<file path="src/rtl/contador_pkg.sv">
// Shared constants and helpers for the BCD counter and its 7-segment decoders.
// Segment patterns are {g,f,e,d,c,b,a} with a lit segment as 1.
package contador_pkg;

  localparam logic [3:0] BCD_MAX = 4'd9;

  localparam logic [6:0] SEG_0     = 7'b0111111;
  localparam logic [6:0] SEG_1     = 7'b0000110;
  localparam logic [6:0] SEG_2     = 7'b1011011;
  localparam logic [6:0] SEG_3     = 7'b1001111;
  localparam logic [6:0] SEG_4     = 7'b1100110;
  localparam logic [6:0] SEG_5     = 7'b1101101;
  localparam logic [6:0] SEG_6     = 7'b1111101;
  localparam logic [6:0] SEG_7     = 7'b0000111;
  localparam logic [6:0] SEG_8     = 7'b1111111;
  localparam logic [6:0] SEG_9     = 7'b1101111;
  localparam logic [6:0] SEG_BLANK = 7'b0000000;

  function automatic logic bcd_valid(input logic [3:0] nibble);
    return (nibble <= BCD_MAX);
  endfunction

endpackage

</file>
<file path="src/rtl/seg7_decoder.sv">
// One-digit BCD to 7-segment decoder with blanking and selectable polarity.
// Non-BCD codes and blanked digits show no lit segments.
module seg7_decoder
  import contador_pkg::*;
#(
  parameter bit ACTIVE_LOW = 1'b1
) (
  input  logic [3:0] bcd,
  input  logic       blank,
  output logic [6:0] seg
);

  logic [6:0] seg_on;

  always_comb begin
    seg_on = SEG_BLANK;
    if (!blank) begin
      case (bcd)
        4'd0:    seg_on = SEG_0;
        4'd1:    seg_on = SEG_1;
        4'd2:    seg_on = SEG_2;
        4'd3:    seg_on = SEG_3;
        4'd4:    seg_on = SEG_4;
        4'd5:    seg_on = SEG_5;
        4'd6:    seg_on = SEG_6;
        4'd7:    seg_on = SEG_7;
        4'd8:    seg_on = SEG_8;
        4'd9:    seg_on = SEG_9;
        default: seg_on = SEG_BLANK;
      endcase
    end
  end

  assign seg = ACTIVE_LOW ? ~seg_on : seg_on;

endmodule

</file>
<file path="src/rtl/bcd_updown_counter_nd.sv">
// N-digit BCD up/down counter with terminal value, parallel load, wrap/saturate
// and per-digit 7-segment outputs; counts on step edges or every enabled clock.
module bcd_updown_counter_nd
  import contador_pkg::*;
#(
  parameter int              NDIG           = 2,
  parameter logic [4*NDIG-1:0] TOP_BCD      = 8'h99,
  parameter int              USE_STEP       = 1,
  parameter int              SEG_ACTIVE_LOW = 1,
  parameter int              BLANK_LZ       = 0
) (
  input  logic                clk,
  input  logic                rst,
  input  logic                en,
  input  logic                step,
  input  logic                up_dn,
  input  logic                wrap_en,
  input  logic                load,
  input  logic [4*NDIG-1:0]   load_val,
  output logic [4*NDIG-1:0]   count_bcd,
  output logic [7*NDIG-1:0]   hex,
  output logic                tc,
  output logic                ovf,
  output logic                err
);

  localparam int W = 4 * NDIG;

  logic          s1, s2, s3;
  logic          step_in;
  logic          cnt_req;
  logic          nibbles_ok;
  logic          load_ok;
  logic [W-1:0]  count_inc, count_dec;
  logic [W-1:0]  count_nxt;
  logic          tc_nxt, ovf_nxt, err_nxt;
  logic [NDIG-1:0] blank;

  // In free-run mode the chain sees a constant 0 so it never leaves its reset value.
  assign step_in = (USE_STEP != 0) ? step : 1'b0;

  always_ff @(posedge clk or posedge rst) begin
    if (rst) begin
      s1 <= 1'b0;
      s2 <= 1'b0;
      s3 <= 1'b0;
    end else begin
      s1 <= step_in;
      s2 <= s1;
      s3 <= s2;
    end
  end

  assign cnt_req = (USE_STEP != 0) ? (s2 & ~s3 & en) : en;

  always_comb begin
    nibbles_ok = 1'b1;
    for (int i = 0; i < NDIG; i++) begin
      if (!bcd_valid(load_val[4*i +: 4])) nibbles_ok = 1'b0;
    end
  end

  // Valid BCD orders the same as binary, so a plain compare checks the limit.
  assign load_ok = nibbles_ok && (load_val <= TOP_BCD);

  always_comb begin
    logic carry;
    logic borrow;
    carry     = 1'b1;
    borrow    = 1'b1;
    count_inc = count_bcd;
    count_dec = count_bcd;
    for (int i = 0; i < NDIG; i++) begin
      if (carry) begin
        if (count_bcd[4*i +: 4] == BCD_MAX) begin
          count_inc[4*i +: 4] = 4'd0;
        end else begin
          count_inc[4*i +: 4] = count_bcd[4*i +: 4] + 4'd1;
          carry = 1'b0;
        end
      end
      if (borrow) begin
        if (count_bcd[4*i +: 4] == 4'd0) begin
          count_dec[4*i +: 4] = BCD_MAX;
        end else begin
          count_dec[4*i +: 4] = count_bcd[4*i +: 4] - 4'd1;
          borrow = 1'b0;
        end
      end
    end
  end

  always_comb begin
    count_nxt = count_bcd;
    tc_nxt    = 1'b0;
    ovf_nxt   = ovf;
    err_nxt   = err;
    if (load) begin
      if (load_ok) begin
        count_nxt = load_val;
        ovf_nxt   = 1'b0;
      end else begin
        err_nxt = 1'b1;
      end
    end else if (cnt_req) begin
      if (up_dn) begin
        if (count_bcd == TOP_BCD) begin
          if (wrap_en) begin
            count_nxt = '0;
            tc_nxt    = 1'b1;
          end else begin
            ovf_nxt = 1'b1;
          end
        end else begin
          count_nxt = count_inc;
        end
      end else begin
        if (count_bcd == '0) begin
          if (wrap_en) begin
            count_nxt = TOP_BCD;
            tc_nxt    = 1'b1;
          end else begin
            ovf_nxt = 1'b1;
          end
        end else begin
          count_nxt = count_dec;
        end
      end
    end
  end

  always_ff @(posedge clk or posedge rst) begin
    if (rst) begin
      count_bcd <= '0;
      tc        <= 1'b0;
      ovf       <= 1'b0;
      err       <= 1'b0;
    end else begin
      count_bcd <= count_nxt;
      tc        <= tc_nxt;
      ovf       <= ovf_nxt;
      err       <= err_nxt;
    end
  end

  // A digit is a leading zero when it and every digit above it are zero.
  always_comb begin
    logic upper_zero;
    upper_zero = 1'b1;
    blank      = '0;
    for (int i = NDIG - 1; i >= 0; i--) begin
      upper_zero = upper_zero & (count_bcd[4*i +: 4] == 4'd0);
      blank[i]   = (BLANK_LZ != 0) && (i != 0) && upper_zero;
    end
  end

  for (genvar g = 0; g < NDIG; g++) begin : g_digit
    seg7_decoder #(
      .ACTIVE_LOW (SEG_ACTIVE_LOW != 0)
    ) u_seg (
      .bcd   (count_bcd[4*g +: 4]),
      .blank (blank[g]),
      .seg   (hex[7*g +: 7])
    );
  end

endmodule

</file>
<file path="config.mk">
export PLATFORM = ihp-sg13g2
export DESIGN_NAME = bcd_updown_counter_nd
export DESIGN_NICKNAME = d
export VERILOG_FILES = /design/src/rtl/contador_pkg.sv /design/src/rtl/seg7_decoder.sv /design/src/rtl/bcd_updown_counter_nd.sv
export SDC_FILE = /design/constraint.sdc
export NUM_CORES = 1
export LEC_CHECK = 0
export BUFFER_PORTS_ARGS = -buffer_cell sg13g2_buf_2
export CORE_MARGIN = 25
export CORE_UTILIZATION = 55
export CTS_BUF_LIST = sg13g2_buf_16
export CTS_CLUSTER_SIZE = 7
export DETAILED_ROUTE_END_ITERATION = 8
export PLACE_DENSITY = 0.9
export SKIP_CTS_REPAIR_TIMING = 1
export SLEW_MARGIN = 20
export SYNTH_ARGS = -nofsm -noshare
export SYNTH_HDL_FRONTEND = slang
export SYNTH_SLANG_ARGS = --single-unit
</file>
<file path="constraint.sdc">
create_clock -name clk -period 1.49 [get_ports clk]
set_input_delay 0.3725 -clock clk [delete_from_list [all_inputs] [get_ports clk]]
set_output_delay 0.3725 -clock clk [all_outputs]
set_load 0.02 [all_outputs]
</file>
== Word-level counts from Yosys, hierarchy flattened ==
Memories as Yosys holds them, arrays and structs flattened.
Index checks and enable logic that the tools add are counted.

* Output and inout port bits: 25
* Memories kept: 2
* Register bits: 14
* Word-level logic and storage cells: 73
* Bits of input ports: 15
* Memory bits (read-only): 224

* Add/subtract/negate cells: 4
* $lt $le $gt $ge: 3
* Reduce and logical (&&, ||, !) cells: 11
* Muxes and demuxes: 31
* Bitwise operators: 6
* Equality and inequality tests: 8

{| class="wikitable"
|+ Memory list
! name !! words !! bits a word !! rd ports !! clocked after memory_dff !! write ports !! line !! text
|-
| (no name shown) || 16 || 7 || 1 || 0 || 0 || seg7_decoder.sv:18 || <nowiki>case (bcd)</nowiki>
|-
| (no name shown) || 16 || 7 || 1 || 0 || 0 || seg7_decoder.sv:18 ||
|}

{| class="wikitable"
|+ Operators with widths
! kind !! number
|-
| 8-bit 2-to-1 mux || 8
|-
| 4-bit 2-to-1 mux || 6
|-
| 1-bit 2-to-1 mux || 17
|-
| 7-bit NOT || 2
|-
| 4-bit by 1-bit adder with 4-bit output (second input constant) || 2
|-
| 4-bit equality test (second input constant) || 2
|-
| 8-bit equality test (second input constant) || 1
|-
| 4-bit less-or-equal comparator (second input constant) || 2
|-
| 8-bit less-or-equal comparator (second input constant) || 1
|-
| 4-bit zero test || 2
|-
| 8-bit zero test || 1
|-
| 4-bit != test (second input constant) || 2
|-
| 4-bit AND reduction || 2
|-
| 4-bit by 1-bit subtractor with 4-bit output (second input constant) || 2
|-
| 6-bit AND reduction || 1
|-
| 4-bit by 1-bit != test with 1-bit output (second input constant) || 1
|-
| 4-bit nonzero test || 1
|-
| 3-bit by 1-bit != test with 1-bit output (second input constant) || 1
|-
| 3-bit nonzero test || 1
|-
| 1-bit bitwise AND || 2
|-
| 2-bit by 1-bit != test with 1-bit output (second input constant) || 1
|-
| 1-bit NOT || 2
|-
| 2-bit AND reduction || 1
|-
| 2-bit nonzero test || 1
|-
| 1-bit logical AND || 1
|}

== Longest topological paths before layout ==
Gate-level depths: netlist of run 1.

* Word-level depth: 7
* Mapped depth: 7

== Cells and area by module ==
Synthesis of run 1 repeated with hierarchy kept, for this count alone.

* Cells, all modules: 194
* Area total of the unflattened synthesis: 2594.5 um^2

{| class="wikitable"
|+ By module, submodules not included
! module !! cells each !! area each (um^2) !! times used !! seq. area each (um^2)
|-
| bcd_updown_counter_nd || 131 || 1932.2 || 1 || 685.8
|-
| seg7_decoder at g_digit[1].u_seg || 33 || 361.1 || 1 || 0.0
|-
| seg7_decoder at g_digit[0].u_seg || 30 || 301.2 || 1 || 0.0
|}

== Least setup slack after synthesis of run 1 ==
OpenSTA, ideal clock, no wires.

* Kind: reg-to-output
* From: register count_bcd[4]
* To: output hex[7]
* Data required time: 1118 ps
* Stages on the path, launching flop included: 6
* Slack: 233 ps
* Arrival: 885 ps
* Cell sequence: dfrbpq_1 -> buf_4 -> buf_1 -> inv_1 -> o21ai_1 -> a22oi_1

* Word-level cells in the longest chain between the ends: 2

{| class="wikitable"
|+ RTL lines
! what !! line !! text
|-
| from (decl) || bcd_updown_counter_nd.sv:20 || <nowiki>output logic [4*NDIG-1:0] count_bcd,</nowiki>
|-
| from (signal assigned) || bcd_updown_counter_nd.sv:139 || <nowiki>count_bcd <= count_nxt;</nowiki>
|-
| memory read 16 x 7 bit || n/a ||
|-
| 7-bit NOT || seg7_decoder.sv:34 || <nowiki>assign seg = ACTIVE_LOW ? ~seg_on : seg_on;</nowiki>
|-
| to (decl) || bcd_updown_counter_nd.sv:21 || <nowiki>output logic [7*NDIG-1:0] hex,</nowiki>
|}

Every way passes these cells.

== Worst setup path after layout of run 1 ==
* From: register count_bcd[5]
* To: output hex[10]

Same word-level chain as after synthesis.

==> results.cfg, run 1 <==
[timing]
drv_slew = 0
fin_tns_setup_ps = 0
period_minus_slack_ps = 1390
rsz0062_at_grt = false
max_freq_ghz = 0.719
skew_ps = 1.26
relSlewSlack = 0.888
hold_violations = 0
tightest_slew_ps = 281
drv_fanout = 0
setup_viol = 0
fin_crit_sh = 0.933
whs_ps = 192

[cts]
clock-sinks = 14
clk_latency_ps = 120
cts_tree = built
clkTransAtPathRegs_ps = 20
cts_buffers = 3
htreeDepth = 1
root_buffer = buf_16
cts.path.max_buffers = 2

[place]
port_buffers = 39
dp_hpwl_um = 4390
post_dp_cell_area_um2 = 2760
place_congestion = 0.495
placed_cells = 230

[layout]
num_antenna_cells = 0
layoutNonFillerInstCount = 233
syn_to_final_growth_pct = 20.2
layout.nets = 250
fin_area_um2 = 2900
layout-drive-gt1-share = 0.215

[synth]
synth_ff_type = dfrbpq_1
synth_top_area_cell = dfrbpq_1
synth_top_area_frac = 0.284
netlist_instances = 184
yosys_warnings = 1
synth.avg_cell_area_um2 = 13.1
ys_ff_latch = 14
synth_nets = 199
syn_area_um2 = 2410
yosys-top-cells-count = 26 x o21ai_1, 15 x a21oi_1, 14 x dfrbpq_1, 13 x nor2_1, 12 x inv_1
ys_seq_area_frac = 0.284
synth_cell_type_count = 33
synth.area.top_cells = dfrbpq_1 28%, o21ai_1 9.8%, mux2_1 8.3%
yosysMostFrequentCell = o21ai_1

[global_routing]
grt_pass1_vias = 1390
grt_use_metal4 = 0
use_metal3 = 0.0751
track_usage = 0.0545
busiest_layer = Metal2
grt_pass1_wl_um = 8690
grt_util_metal2 = 0.152
grt_max_degree = 9
grt_overflow = 0
grt_antenna_before_repair = 0

[floorplanning]
dieArea_um2 = 13500
die_x_um = 116
num_rows = 17
nWellTaps = 0
initial_core_util = 0.571
core_region_area_um2 = 4230
io_pins = 40
die_y_um = 116

[detailed_routing]
via_per_inst = 5.87
wl_metal2_um = 3010
metal3WireLength_um = 2080
wl_metal4_um = 185
dr.pass1.iters = 4
avgRoutedWirePerCell_um = 22.6
drtIter0Drc = 143
vias = 1368
drc = 0
antenna_left = 0
drt_wl_total_um = 5280

[worst_hold_path]
min_from = s1
hold_depth = 0
min_to = s2
hold_path_class = reg -> reg

[worst_setup_path]
slowest_delay_ps = 260
timing.critical_path.from = count_bcd[5]
rrSetupSlack_ps = 170
cp_cell_sequence = buf_1, buf_1, o21ai_1, a22oi_1, o21ai_1, buf_2
r2r_start = count_bcd[2]
cpMaxStageDelayCell = dfrbpq_1
worst-path-buf-inv = 3
reg2reg_depth = 5
cp.required_ps = 1120
r2r_end = count_bcd[1]
criticalPathCategory = reg -> out
cp_top_family = buffers and inverters
worstPathArrival_ps = 1020
start_kind = flip-flop
cp-end-kind = primary output
crit_fanout = 8

[power]
ir_worst_vdd_mv = 12.0
leakagePower_nw = 95.0
powerDensity_nw_per_um2 = 841

[flow_run]
max_cap_violations = 0

[status]
run_status = finished clean
layout by cell type (no fill, tap or decap), drive strengths merged:
| cell type | netlist | routed |
|---|---|---|
| o21ai | 26 | 26 |
| or3 | 1 | 1 |
| a21o | 1 | 1 |
| nor4 | 3 | 3 |
| nand2b | 7 | 7 |
| xor2 | 1 | 1 |
| mux2 | 11 | 11 |
| and2 | 6 | 6 |
| nor2b | 7 | 7 |
| dfrbpq | 14 | 14 |
| and3 | 2 | 2 |
| or2 | 3 | 3 |
| nand3b | 1 | 1 |
| inv | 12 | 12 |
| and4 | 1 | 1 |
| a22oi | 8 | 8 |
| a221oi | 3 | 3 |
| nand4 | 3 | 3 |
| nand2 | 10 | 10 |
| nand3 | 6 | 6 |
| a21oi | 16 | 16 |
| or4 | 2 | 2 |
| buf | 17 | 66 |
| xnor2 | 3 | 3 |
| nor2 | 15 | 15 |
| nor3 | 5 | 5 |
where the power goes:
group / internal, mW / switching (mW)
clock: 0.293 / 0.0972
sequential: 0.625 / 0.0987
combinational: 0.549 / 0.775
kinds of logic (layout without fill, tap and decap cells):
| logic type | after synthesis | in the layout | share of synthesized area |
|---|---|---|---|
| and+or+nand+nor | 72 | 72 | 0.287 |
| AOI/OAI and AO/OA | 54 | 54 | 0.220 |
| buffers and inverters | 29 | 78 | 0.102 |
| DFF | 14 | 14 | 0.284 |
| muxes | 11 | 11 | 0.0828 |
| xor gates and xnor gates | 4 | 4 | 0.0241 |
cell type report:
cell class	instances	area, um2
timing repair buffer	63	530
sequential	14	686
fill	250	1330
inverter	12	65.3
clock buffer	3	136
multi-input combinational	141	1480
layer usage:
metal,up-vias,share of wire
Metal1,751,-
Metal5,-,0
Metal3,38,0.39
Metal4,0,0.035
Metal2,579,0.57
worst reg2reg max path, stage by stage, from the launching register on:
cell,delay (ps)
dfrbpq_1,220
nor2_2,160
nand4_1,200
o21ai_1,290
nor3_2,160
mux2_1,160
worst max-delay path by stage:
stage	endpoint	cells past startpoint	slack, ps
6_report	hex[10]	6	100
5_1_grt	hex[8]	5	10
4_1_cts	hex[10]	6	90
3_5_place_dp	count_bcd[1]	6	110
3_3_place_gp	count_bcd[2]	6	160
2_1_floorplan	hex[7]	5	230
sequential cells by signal, summed over array words and instances (netlist names):
register   flops
count_bcd      8
err            1
ovf            1
s1             1
s2             1
s3             1
tc             1
per-stage QoR:
step / setup slack [ps] / power [mW] / utilization
2_1_floorplan: 233 / 1.66 / -
3_3_place_gp: 162 / 2.03 / 0.653
3_5_place_dp: 108 / 2.07 / 0.653
4_1_cts: 94.9 / 2.46 / 0.686
5_1_grt: 14.2 / 2.61 / 0.686
6_report: 99.7 / 2.44 / 0.686
Power figures use the tool's default switching activity.
==> run 2, diff against run 1 <==
- ABC_AREA: unset -> 1
- CORE_UTILIZATION: 55 -> 53
- PLACE_DENSITY: 0.9 -> 0.89
- RECOVER_POWER: unset -> 50
==> results.cfg, run 2 <==
[synth]
synth_nets = 205
syn_area_um2 = 2090
yosys.area_share.simple = 0.510
ys_ff_latch = 14
yosys-top-cells-count = 70 x nand2_1, 23 x nor2_1, 19 x nand3_1, 18 x inv_1, 14 x dfrbpq_1
synth.avg_cell_area_um2 = 11.0
synth-xor-area-share = 0.0139
netlist_instances = 190
synth_cell_type_count = 18
synth_top_area_frac = 0.328
ys_seq_area_frac = 0.328
synth_comb_area_leader = simple AND/OR/NAND/NOR gates
synth_ff_type = dfrbpq_1
synth_top_area_cell = dfrbpq_1
synth_compound_area_frac = 0.0911
synthMuxAreaShare = 0
yosys_warnings = 1
yosysMostFrequentCell = nand2_1
synth.area.top_cells = dfrbpq_1 33%, nand2_1 24%, nand3_1 8.2%

[timing]
hold_violations = 0
drv_slew = 0
fin_crit_sh = 0.866
setup_ws_ps = 200
setup_viol = 0
period_minus_slack_ps = 1290
relSlewSlack = 0.927
max_freq_ghz = 0.775
drv_fanout = 0
fin_tns_setup_ps = 0
whs_ps = 192
skew_ps = 0.115
tightest_slew_ps = 183
rsz0062_at_grt = false

[layout]
nFillCells = 220
layout.nets = 255
largest_register = count_bcd
largest_reg_flops = 8
layout_commonest_cell = nand2_1
layout-drive-gt1-share = 0.168
num_antenna_cells = 0
syn_to_final_growth_pct = 24.4
final_cell_mix = 70 x nand2_1, 30 x buf_2, 23 x nor2_1

[cts]
root_buffer = buf_16
cts.path.max_buffers = 2
cts_buffers = 3
clkTransAtPathRegs_ps = 20
cts_tree = built
htreeDepth = 1
clk_latency_ps = 120
clock-sinks = 14

[power]
ir_worst_vdd_mv = 6.75
p_int_mw = 1.19
clock_power_share = 0.207
leakagePower_nw = 82.1
p_seq_frac = 0.361
switching_power_mw = 0.684
p_comb_frac = 0.432
powerDensity_nw_per_um2 = 721
swShare = 0.365

[global_routing]
grt_pass1_wl_um = 7850
track_usage = 0.0551
grt_max_degree = 9
grt_pass1_vias = 1283
grt_antenna_before_repair = 0
grt_overflow = 0

[worst_setup_path]
crit_fanout = 7
start_kind = flip-flop
worst-path-buf-inv = 2
cp-end-kind = primary output
cpMaxStageDelayCell = dfrbpq_1
cp_cell_sequence = inv_1, o21ai_1, nand2_1, o21ai_1, buf_2
cp_top_family = flip-flops
slowest_delay_ps = 250
worstPathArrival_ps = 920
cp.required_ps = 1120
criticalPathCategory = reg -> out
cpMostUsedCell = o21ai_1
rrSetupSlack_ps = 280

[place]
place_congestion = 0.531
pre_cts_ws_ps = 259
port_buffers = 39
dp_hpwl_um = 4080

[floorplanning]
num_rows = 16
io_pins = 40
core_region_area_um2 = 3740
die_x_um = 113
nWellTaps = 0
die_y_um = 113
initial_core_util = 0.558
dieArea_um2 = 12700

[detailed_routing]
drtIter0Drc = 101
via_per_inst = 5.59
vias = 1331
antenna_left = 0
drt_wl_total_um = 4820
drc = 0
avgRoutedWirePerCell_um = 20.3
dr.pass1.iters = 4

[status]
run_status = finished clean

[worst_hold_path]
hold_path_class = reg -> reg

[flow_run]
max_cap_violations = 0
[run 2: cell types whose count changed in the layout (fill, tap and decap cells not counted), sizes merged, moves of 7 or more]
| cell | previous run | this run |
|---|---|---|
| buf | 66 | 50 |
| nand2 | 10 | 72 |
| mux2 | 11 | 0 |
| a22oi | 8 | 0 |
| o21ai | 26 | 12 |
| nand3 | 6 | 19 |
| nor2 | 15 | 27 |
| a21oi | 16 | 9 |
[run 2: cell families (layout without fill, tap and decap cells)]
group	after synthesis	in the layout
XOR/XNOR	2	2
buffers and inverters	20	68
AND/OR/NAND/NOR	133	133
flip-flops	14	14
AO/OA/AOI/OAI	21	21
[run 2: cell type report]
cell class              instances  area (um2)  area share
inverters                      18        98.0      0.0377
repair buffers                 47         396       0.152
flip-flops and latches         14         686       0.264
multi-input cells             156        1280       0.494
clock buffers                   3         136      0.0523
[run 2: worst paths after layout]
| check | startpoint | to | cells past startpoint |
|---|---|---|---|
| worst max-delay path | count_bcd[4] | hex[7] | 5 |
| worst min-delay path | s1 | s2 | 0 |
| worst max register to register | count_bcd[5] | count_bcd[7] | 10 |
| worst min register to register | s1 | s2 | 0 |
| max in group asynchronous | rst | count_bcd[3] | 3 |
| min in group asynchronous | rst | count_bcd[6] | 2 |
[run 2: metal layers]
layer	vias up	track usage	routed length [um]	part of all wire
Metal1	715	-	-	-
Metal2	571	0.148	2470	0.51
Metal3	45	0.0805	2150	0.45
Metal4	0	0	210	0.044
Metal5	-	0	0	0
[run 2: power groups by stage]
stage	Sequential [mW]	Clock (mW)	Combinational, mW
6_report	0.678	0.387	0.810
3_3_place_gp	0.681	0	0.818
4_1_cts	0.681	0.395	0.834
5_1_grt	0.692	0.404	0.910
2_1_floorplan	0.697	0	0.494
3_5_place_dp	0.684	0	0.829
[run 2: through the flow]
stage               power (mW)   util  std cells  cell area (um2)
finish                    1.88  0.694        238             2600
CTS                       1.91  0.699        238             2620
floorplan                 1.19      -        190             2090
detailed placement        1.51  0.662        235             2480
global route              2.01  0.694        238             2600
global placement          1.50  0.662        235             2480
==> run 3, diff against run 2 <==
- ABC_AREA: 1 -> 0
- CORE_UTILIZATION: 53 -> 55
- PLACE_DENSITY: 0.89 -> 0.9
==> results.cfg, run 3 (synthesized netlist as in run 1, its figures left out) <==
[status]
run_status = finished clean

[layout]
layout.nets = 250
num_antenna_cells = 0
final_cell_mix = 32 x buf_1, 31 x buf_2, 26 x o21ai_1
largest_reg_flops = 8
syn_to_final_growth_pct = 19.5
largest_register = count_bcd
layout-drive-gt1-share = 0.176
fin_area_um2 = 2880
layout_commonest_cell = buf_1

[worst_setup_path]
slowest_delay_ps = 260
cp_cell_sequence = buf_1, buf_1, o21ai_1, a22oi_1, o21ai_1, buf_2
worst-path-buf-inv = 3
worstPathArrival_ps = 1020
cp.required_ps = 1120
cp-end-kind = primary output
crit_fanout = 8
criticalPathCategory = reg -> out
start_kind = flip-flop
cp_top_family = buffers and inverters
cpMaxStageDelayCell = dfrbpq_1

[global_routing]
grt_antenna_before_repair = 0
track_usage = 0.0545
grt_overflow = 0
grt_pass1_vias = 1390
grt_max_degree = 9
grt_pass1_wl_um = 8690

[power]
clock_power_share = 0.161
switching_power_mw = 0.969
p_comb_frac = 0.541
powerDensity_nw_per_um2 = 841
p_int_mw = 1.45
swShare = 0.400
ir_worst_vdd_mv = 12.0
leakagePower_nw = 94.8
p_seq_frac = 0.298

[cts]
root_buffer = buf_16
cts.path.max_buffers = 2
clkTransAtPathRegs_ps = 20
htreeDepth = 1
clk_latency_ps = 120
cts_buffers = 3
cts_tree = built
clock-sinks = 14

[timing]
period_minus_slack_ps = 1390
drv_fanout = 0
hold_violations = 0
drv_slew = 0
tightest_slew_ps = 280
max_freq_ghz = 0.721
setup_ws_ps = 102
fin_tns_setup_ps = 0
skew_ps = 1.26
fin_crit_sh = 0.931
rsz0062_at_grt = false
relSlewSlack = 0.888
setup_viol = 0

[detailed_routing]
wl_metal2_um = 3020
dr.pass1.iters = 4
drc = 0
antenna_left = 0
drt_wl_total_um = 5270
metal3WireLength_um = 2080
avgRoutedWirePerCell_um = 22.6
drtIter0Drc = 142
via_per_inst = 5.89
wl_metal4_um = 170
vias = 1372

[flow_run]
max_cap_violations = 0

[floorplanning]
core_region_area_um2 = 4230
io_pins = 40
nWellTaps = 0
die_x_um = 116
num_rows = 17
dieArea_um2 = 13500
die_y_um = 116
initial_core_util = 0.571

[place]
port_buffers = 39
place_congestion = 0.495
pre_cts_ws_ps = 108
dp_hpwl_um = 4390
post_dp_cell_area_um2 = 2760

[worst_hold_path]
hold_path_class = reg -> reg
-- run 3: area by class of cell --
type                            count  area (um2)
Clock buffer                        3         136
Multi-Input combinational cell    141        1480
Timing Repair Buffer               63         513
Sequential cell                    14         686
Inverter                           12        65.3
Fill cell                         255        1340
-- run 3: path summary, 6_finish.rpt --
path / depth (start not counted) / slack (ps) / from / end
worst max-delay path: 6 / 100 / count_bcd[5] / hex[10]
worst min-delay path: 0 / 190 / s1 / s2
worst max register to register: 5 / 170 / count_bcd[2] / count_bcd[1]
worst min register to register: 0 / 190 / s1 / s2
max in group asynchronous: 3 / 620 / rst / s3
min in group asynchronous: 2 / 600 / rst / tc
-- run 3: power by group through the flow --
stage / Clock (mW) / Combinational [mW] / Sequential (mW)
after global routing: 0.405 / 1.46 / 0.734
after floorplan: 0 / 0.940 / 0.720
after CTS: 0.394 / 1.34 / 0.725
after global placement: 0 / 1.31 / 0.726
final: 0.390 / 1.31 / 0.723
after detailed placement: 0 / 1.34 / 0.728
-- run 3: routing by layer --
metal   vias to the layer above  GRT usage  part of all wire
Metal1                      751          -                 -
Metal2                      585      0.152              0.57
Metal5                        -          0                 0
Metal4                        0          0             0.032
Metal3                       36     0.0751              0.39
-- run 3: per-stage QoR --
stage / util / hold slack [ps] / total power, mW / instances
2_1_floorplan: - / 184 / 1.66 / 184
3_3_place_gp: 0.653 / 185 / 2.03 / 230
3_5_place_dp: 0.653 / 187 / 2.07 / 230
4_1_cts: 0.686 / 193 / 2.46 / 233
5_1_grt: 0.682 / 200 / 2.60 / 233
6_report: 0.682 / 192 / 2.42 / 233
